### config.mk
export PLATFORM = asap7
export DESIGN_NAME = ifid_hazard_unit
export DESIGN_NICKNAME = d
export VERILOG_FILES = /design/src/rtl/ifid_hazard_unit.sv
export SDC_FILE = /design/constraint.sdc
export NUM_CORES = 1
export LEC_CHECK = 0
export ABC_AREA = 0
export BUFFER_PORTS_ARGS = -buffer_cell BUFx2_ASAP7_75t_R
export CORE_ASPECT_RATIO = 0.75
export CORE_MARGIN = 1
export CORE_UTILIZATION = 49
export CORNER = TC
export DETAILED_ROUTE_END_ITERATION = 10
export MAX_ROUTING_LAYER = M5
export PLACE_DENSITY = 0.8
export RECOVER_POWER = 50
export SLEW_MARGIN = 20
export SYNTH_ARGS = -nofsm -noshare
export SYNTH_HDL_FRONTEND = slang
export SYNTH_SLANG_ARGS = --single-unit
### constraint.sdc
# times in ps, capacitances in fF
create_clock -name clk -period 609 [get_ports clk]
set_input_delay 60.9 -clock clk [delete_from_list [all_inputs] [get_ports clk]]
set_output_delay 60.9 -clock clk [all_outputs]
set_load 2 [all_outputs]
### src/rtl/ifid_hazard_unit.sv
// IF/ID pipeline register with load-use stall detection and EX-resolved redirect/flush.
// Also keeps free-running stall and flush performance counters.
module ifid_hazard_unit #(
    parameter logic [31:0] RESET_PC = 32'h0800_0000,
    parameter logic [31:0] NOP_INST = 32'h0000_0013
) (
    input  logic        clk,
    input  logic        rst,
    input  logic [31:0] if_inst,
    input  logic [31:0] if_pc,
    output logic        stop,
    output logic        jump,
    output logic [31:0] jump_addr,
    input  logic        ex_br_taken,
    input  logic [31:0] ex_br_target,
    input  logic        ex_is_load,
    input  logic [4:0]  ex_rd,
    output logic [31:0] id_inst,
    output logic [31:0] id_pc,
    output logic        id_valid,
    output logic        ex_bubble,
    output logic [31:0] stall_cnt,
    output logic [31:0] flush_cnt
);

    localparam int unsigned XLEN = 32;
    localparam int unsigned REGW = 5;
    localparam int unsigned OPW  = 7;

    localparam logic [OPW-1:0] OP_REG    = 7'b0110011;
    localparam logic [OPW-1:0] OP_STORE  = 7'b0100011;
    localparam logic [OPW-1:0] OP_BRANCH = 7'b1100011;
    localparam logic [OPW-1:0] OP_IMM    = 7'b0010011;
    localparam logic [OPW-1:0] OP_LOAD   = 7'b0000011;
    localparam logic [OPW-1:0] OP_JALR   = 7'b1100111;

    logic [OPW-1:0]  opcode;
    logic [REGW-1:0] rs1;
    logic [REGW-1:0] rs2;
    logic            uses_rs1;
    logic            uses_rs2;
    logic            rd_match;
    logic            load_use;

    assign opcode = id_inst[6:0];
    assign rs1    = id_inst[19:15];
    assign rs2    = id_inst[24:20];

    // Source-register usage by opcode class
    always_comb begin
        uses_rs1 = 1'b0;
        uses_rs2 = 1'b0;
        case (opcode)
            OP_REG, OP_STORE, OP_BRANCH: begin
                uses_rs1 = 1'b1;
                uses_rs2 = 1'b1;
            end
            OP_IMM, OP_LOAD, OP_JALR: begin
                uses_rs1 = 1'b1;
            end
            default: begin
                uses_rs1 = 1'b0;
                uses_rs2 = 1'b0;
            end
        endcase
    end

    assign rd_match = (uses_rs1 && (rs1 == ex_rd)) || (uses_rs2 && (rs2 == ex_rd));
    assign load_use = id_valid && ex_is_load && (ex_rd != REGW'(0)) && rd_match;

    // A redirect wins over a stall: the stalled instruction is on the wrong path
    assign jump      = ex_br_taken;
    assign jump_addr = ex_br_target;
    assign stop      = load_use && !ex_br_taken;
    assign ex_bubble = ex_br_taken || load_use;

    // IF/ID register and performance counters
    always_ff @(posedge clk or posedge rst) begin
        if (rst) begin
            id_inst   <= NOP_INST;
            id_pc     <= RESET_PC;
            id_valid  <= 1'b0;
            stall_cnt <= XLEN'(0);
            flush_cnt <= XLEN'(0);
        end else if (ex_br_taken) begin
            id_inst   <= NOP_INST;
            id_pc     <= if_pc;
            id_valid  <= 1'b0;
            flush_cnt <= flush_cnt + XLEN'(1);
        end else if (load_use) begin
            stall_cnt <= stall_cnt + XLEN'(1);
        end else begin
            id_inst   <= if_inst;
            id_pc     <= if_pc;
            id_valid  <= 1'b1;
        end
    end

endmodule
### After elaboration in Yosys (flattened, before gate mapping)

Cells that the tools add are included.

* add/subtract/negate cells: 2
* equality and inequality tests: 9
* multiplexer cells: 8
* bitwise operators: 1
* reductions and logical operators: 13

Operator list (number)
* two-way mux 32 bit: 4
* adder 32 x 1 -> 32 bit (second input constant): 2
* == test 7 x 6 -> 1 bit (second input constant): 2
* == test 7 bit (second input constant): 2
* == test 5 bit: 2
* == test 7 x 2 -> 1 bit (second input constant): 1
* == test 7 x 5 -> 1 bit (second input constant): 1
* logical AND 1 bit: 6
* OR reduction 6 bit: 1
* nonzero test 5 bit: 1
* two-way mux 1 bit: 4
* OR reduction 3 bit: 1
* logical OR 1 bit: 2
* inequality test 2 bit (second input constant): 1
* AND reduction 2 bit: 1
* logical NOT 1 bit: 1
* NOT 1 bit: 1

* bits in registers: 129
* input port bits: 105
* output and inout bits: 164
* logic and storage cells: 38

### Logic depth before layout (Yosys ltp)

* word-level depth: 8
* gate-level depth with buffers: 9
* depth with buffers taken out: 8

### Least setup slack after synthesis

No wires, ideal clock.

* path kind: flip-flop to flip-flop
* start point: register flush_cnt[13]
* end point: register flush_cnt[31]
* arrival: 360.6 ps
* data required time: 582.8 ps
* path slack: 222.2 ps
* cell stages (with the launch flop): 9
* path buffers: 1
* cell sequence: DFFASRHQNx1 OR3x1 OR5x1 OR4x1 BUFx3 OR3x1 OR2x2 OR5x1 XNOR2x1

* cells in the longest elaborated chain, start to end: 1

RTL lines
* from (decl): RTL line 23 `output logic [31:0] flush_cnt`
* from (signal assigned): RTL line 89 `flush_cnt <= flush_cnt + XLEN'(1);`
* adder 32 x 1 -> 32 bit: RTL line 89

No other way between the ends.
A chain may end at the register's enable or synchronous reset.

### Final worst setup path

* start point: register id_inst[22]
* end point: output port ex_bubble

* cells in the longest elaborated chain, start to end: 5

RTL lines
* from (decl): RTL line 18 `output logic [31:0] id_inst,`
* from (signal assigned): RTL line 93 `id_inst <= if_inst;`
* == test 5 bit: RTL line 68 `assign rd_match = (uses_rs1 && (rs1 == ex_rd)) || (uses_rs2 && (rs2 == ex_rd));`
* logical AND 1 bit: RTL line 68
* logical OR 1 bit: RTL line 68
* logical AND 1 bit: RTL line 69 `assign load_use = id_valid && ex_is_load && (ex_rd != REGW'(0)) && rd_match;`
* logical OR 1 bit: RTL line 75 `assign ex_bubble = ex_br_taken || load_use;`
* to (decl): RTL line 21 `output logic ex_bubble,`

No other way between the ends.

==> report_table.html <==
<table>
<tr><th>Metric</th><th>Value</th></tr>
<tr><th colspan="2">Run status</th></tr>
<tr><td>Result of the run</td><td>finished, final reports clean</td></tr>
<tr><th colspan="2">GRT</th></tr>
<tr><td>Pin count of the biggest net entering global routing</td><td>97</td></tr>
<tr><td>Wire length of the first global-routing pass</td><td>3011 um</td></tr>
<tr><td>Total global routing overflow</td><td>0</td></tr>
<tr><td>Vias in the first global route</td><td>6169</td></tr>
<tr><td>All-Layer GR Usage</td><td>12.62%</td></tr>
<tr><th colspan="2">Route</th></tr>
<tr><td>Routed length per instance</td><td>1.830 um</td></tr>
<tr><td>Length of the first detailed-routing pass in iterations</td><td>4</td></tr>
<tr><td>Vias</td><td>6580</td></tr>
<tr><td>Routed vias/inst</td><td>6.196</td></tr>
<tr><td>Total length of routed wires</td><td>1943 um</td></tr>
<tr><td>M2 Routed Length</td><td>674 um</td></tr>
<tr><td># DRC</td><td>0</td></tr>
<tr><td>Post-route antenna net violation count</td><td>0</td></tr>
<tr><td>Initial drt markers</td><td>166</td></tr>
<tr><td>Routed length on M4</td><td>311 um</td></tr>
<tr><td>Detailed-routed wire length on M3</td><td>875 um</td></tr>
<tr><th colspan="2">Timing</th></tr>
<tr><td>Final worst clock skew</td><td>5.850 ps</td></tr>
<tr><td>Shortest period the worst path allows</td><td>517.3 ps</td></tr>
<tr><td>F_max</td><td>1933 MHz</td></tr>
<tr><td>Number of max-slew violations in the final report</td><td>0</td></tr>
<tr><td>Final critical-path share of the clock period</td><td>84.94%</td></tr>
<tr><td>RSZ-0062 raised after global routing</td><td>false</td></tr>
<tr><td>Actual transition at the worst max-transition pin</td><td>202.4 ps</td></tr>
<tr><td>Final hold vios</td><td>0</td></tr>
<tr><td>Worst-case headroom to the max-slew limit</td><td>36.74%</td></tr>
<tr><td>Setup total negative slack</td><td>0 ps</td></tr>
<tr><td>Final-report setup violation count</td><td>0</td></tr>
<tr><th colspan="2">Worst setup path</th></tr>
<tr><td>Worst path cell trace</td><td>XOR2x2 -&gt; AND4x1 -&gt; AND5x1 -&gt; AO21x1 -&gt; AND2x2 -&gt; NOR2x1 -&gt; INVx1 -&gt; BUFx2</td></tr>
<tr><td>Startpoint types</td><td>register</td></tr>
<tr><td>Worst Path Required</td><td>548 ps</td></tr>
<tr><td>Path type of the worst setup path</td><td>register to primary output</td></tr>
<tr><td>Critical path's largest stage delay</td><td>63 ps</td></tr>
<tr><td>Slowest cell on crit path</td><td>DFFASRHQNx1</td></tr>
<tr><td>CP bufs+invs</td><td>2</td></tr>
<tr><td>Worst setup EP type</td><td>primary output</td></tr>
<tr><td>Endpoint arrival time on the critical path</td><td>456 ps</td></tr>
<tr><td>Worst path top cell family by delay</td><td>simple AND/OR/NAND/NOR gates</td></tr>
<tr><td>Max FO, Critical Path</td><td>30</td></tr>
<tr><th colspan="2">Floorplanning</th></tr>
<tr><td>Horizontal die dimension</td><td>17.65 um</td></tr>
<tr><td>Boundary pin count</td><td>269</td></tr>
<tr><td>Die Outline Area</td><td>242.3 um^2</td></tr>
<tr><td>Core Footprint</td><td>181.2 um^2</td></tr>
<tr><td>Die boundary height</td><td>13.73 um</td></tr>
<tr><td>Effective utilization at floorplan</td><td>49.65%</td></tr>
<tr><td>Row count</td><td>43</td></tr>
<tr><th colspan="2">Place</th></tr>
<tr><td>Placed Instance Area</td><td>109.5 um^2</td></tr>
<tr><td>Half-perimeter wire length of the detailed placement result</td><td>1407 um</td></tr>
<tr><td>Final RePlAce weighted congestion</td><td>0.6066</td></tr>
<tr><td>Total placed cells including tap cells</td><td>962</td></tr>
<tr><td>Number of port buffers</td><td>204</td></tr>
<tr><th colspan="2">Power</th></tr>
<tr><td>Static leakage power</td><td>81.97 nW</td></tr>
<tr><td>Pwr per Cell Area</td><td>4951 nW/um^2</td></tr>
<tr><td>IR drop worst, VDD</td><td>3.029 mV</td></tr>
<tr><th colspan="2">Layout</th></tr>
<tr><td>Fillers</td><td>912</td></tr>
<tr><td>Post-route core utilization</td><td>65.78%</td></tr>
<tr><td>Post-Layout Inst Area</td><td>119.2 um^2</td></tr>
<tr><td>Register cell area after layout</td><td>48.90 um^2</td></tr>
<tr><td>Multi-input gate area</td><td>31.39 um^2</td></tr>
<tr><td>Nets</td><td>1068</td></tr>
<tr><td>Area growth syn-to-layout</td><td>32.48%</td></tr>
<tr><td>Post-route non-filler standard cell count</td><td>1062</td></tr>
<tr><td>Ant. Diodes</td><td>0</td></tr>
<tr><td>Share of cells above drive strength 1</td><td>39.96%</td></tr>
<tr><th colspan="2">Clock tree</th></tr>
<tr><td>Number of buffers added for setup after CTS</td><td>0</td></tr>
<tr><td>Clock tree from TritonCTS</td><td>built</td></tr>
<tr><td>Worst-Skew Late Latency</td><td>84 ps</td></tr>
<tr><td>Number of buffers between clock root and the deepest sink</td><td>2</td></tr>
<tr><td>Post-cts gate resize count</td><td>0</td></tr>
<tr><td>Number of CTS-inserted buffers</td><td>17</td></tr>
<tr><td>Number of H-tree levels</td><td>4</td></tr>
<tr><td>Number of sinks driven by the clock tree</td><td>129</td></tr>
<tr><td>CTS root buf</td><td>BUFx4</td></tr>
<tr><td>Clock slew at reported path FFs</td><td>15 ps</td></tr>
<tr><th colspan="2">Job</th></tr>
<tr><td>Max-cap check violation count</td><td>0</td></tr>
<tr><th colspan="2">Yosys</th></tr>
<tr><td>Fraction of post-synthesis cell area in the top cell type by area</td><td>54.36%</td></tr>
<tr><td>Unique cell type count in the Yosys netlist</td><td>24</td></tr>
<tr><td>Average size of a mapped cell</td><td>0.1517 um^2</td></tr>
<tr><td>Syn Inst Count</td><td>593</td></tr>
<tr><td>Top area cells in the synthesized netlist</td><td>DFFASRHQNx1 (54%), XNOR2x2 (9.6%), INVx1 (6.5%)</td></tr>
<tr><td>Post-synthesis instance area</td><td>89.96 um^2</td></tr>
<tr><td>Sequential element share of the synthesized area</td><td>54.36%</td></tr>
<tr><td>Biggest area consumer among synthesized cells</td><td>DFFASRHQNx1</td></tr>
<tr><td>Warnings from Yosys</td><td>1</td></tr>
<tr><td>Synthesis-stage register bit count</td><td>129</td></tr>
<tr><th colspan="2">Min path</th></tr>
<tr><td>Hold crit path type</td><td>input pin to register</td></tr>
</table>
flip-flops by register name (all words and copies together), names as in the netlist:
| signal | flops |
|---|---|
| flush_cnt | 32 |
| stall_cnt | 32 |
| id_valid | 1 |
| id_pc | 32 |
| id_inst | 32 |
Yosys cell counts:
master,number
AND3x1,5
DFFASRHQNx1,129
OR4x1,25
TIEHIx1,1
AND5x1,3
OR2x2,6
OA21x2,1
XNOR2x1,1
OA22x2,1
NAND2x1,2
INVx1,133
OAI21x1,7
XNOR2x2,54
XOR2x2,10
AND2x2,11
AO21x1,35
BUFx2,51
NAND3x1,1
AO22x1,28
BUFx3,1
NOR2x1,41
AND4x1,2
OR3x1,36
OR5x1,9
final timing paths:
check / to / slack (ps) / cells after the start / from
min in group asynchronous: id_pc[0] / 45 / 4 / rst
min: flush_cnt[0] / 15 / 2 / ex_br_taken
max: ex_bubble / 92 / 8 / id_inst[22]
max reg2reg: stall_cnt[6] / 191 / 8 / id_inst[22]
max in group asynchronous: id_pc[25] / 178 / 7 / rst
min reg2reg: flush_cnt[31] / 65 / 2 / flush_cnt[31]
layout by cell type, fill, tap and decap left out, drive strengths merged, types with 5 or more instances in the layout:
cell       instances
AND2              11
AO21              35
OR5                9
INV              144
OR4               25
XNOR2             55
AO22              28
TIEHI            129
NOR2              41
XOR2              10
OAI21              7
BUF              296
OR3               36
DFFASRHQN        129
OR2                6
AND3               5
report_power, final:
group	switching, mW	internal, mW
Combinational	0.0560	0.0582
Sequential	0.0200	0.214
Clock	0.107	0.135
layout make-up:
class	instances	area share [%]
clock buffer	21	3.181
timing repair buffer	275	16.90
tap	86	2.104
inverter	133	4.881
sequential	129	41.03
tie	129	4.735
clock inverter	11	0.8319
multi-input combinational	278	26.34
routing by layer:
layer	track usage, %	vias up	part of all wire [%]
M1	-	2446	-
M2	22.15	3406	35
M3	17.45	559	45
M4	5.935	169	16
M5	2.803	0	4.3
M6	-	0	0
M7	-	-	0
cells by family (layout without fill, tap and decap cells):
logic type | count (synthesis) | count (layout) | share of synthesized area, %
flops | 129 | 129 | 54.36
simple gates | 141 | 141 | 14.62
compound gates | 72 | 72 | 8.671
xor+xnor | 65 | 65 | 11.60
buf+inv | 185 | 440 | 10.70
other cells | 1 | 129 | 0.04862
repair_timing:
item                                   CTS  global route
endpoints found under the hold margin   64            17
setup endpoints to repair                0             0
hold buffers                            64             2
per-stage QoR:
step / worst slack, ps / hold WS (ps) / power (mW)
global placement: 168.8 / 65.73 / 0.3425
CTS: 96.53 / 12.18 / 0.5923
finish: 91.73 / 14.73 / 0.5900
global route: 73.07 / 8.454 / 0.6102
floorplan: 51.89 / 65.84 / 0.3106
detailed placement: 169.8 / 66.22 / 0.3434
Note: power is estimated with default switching activity, not from simulation.
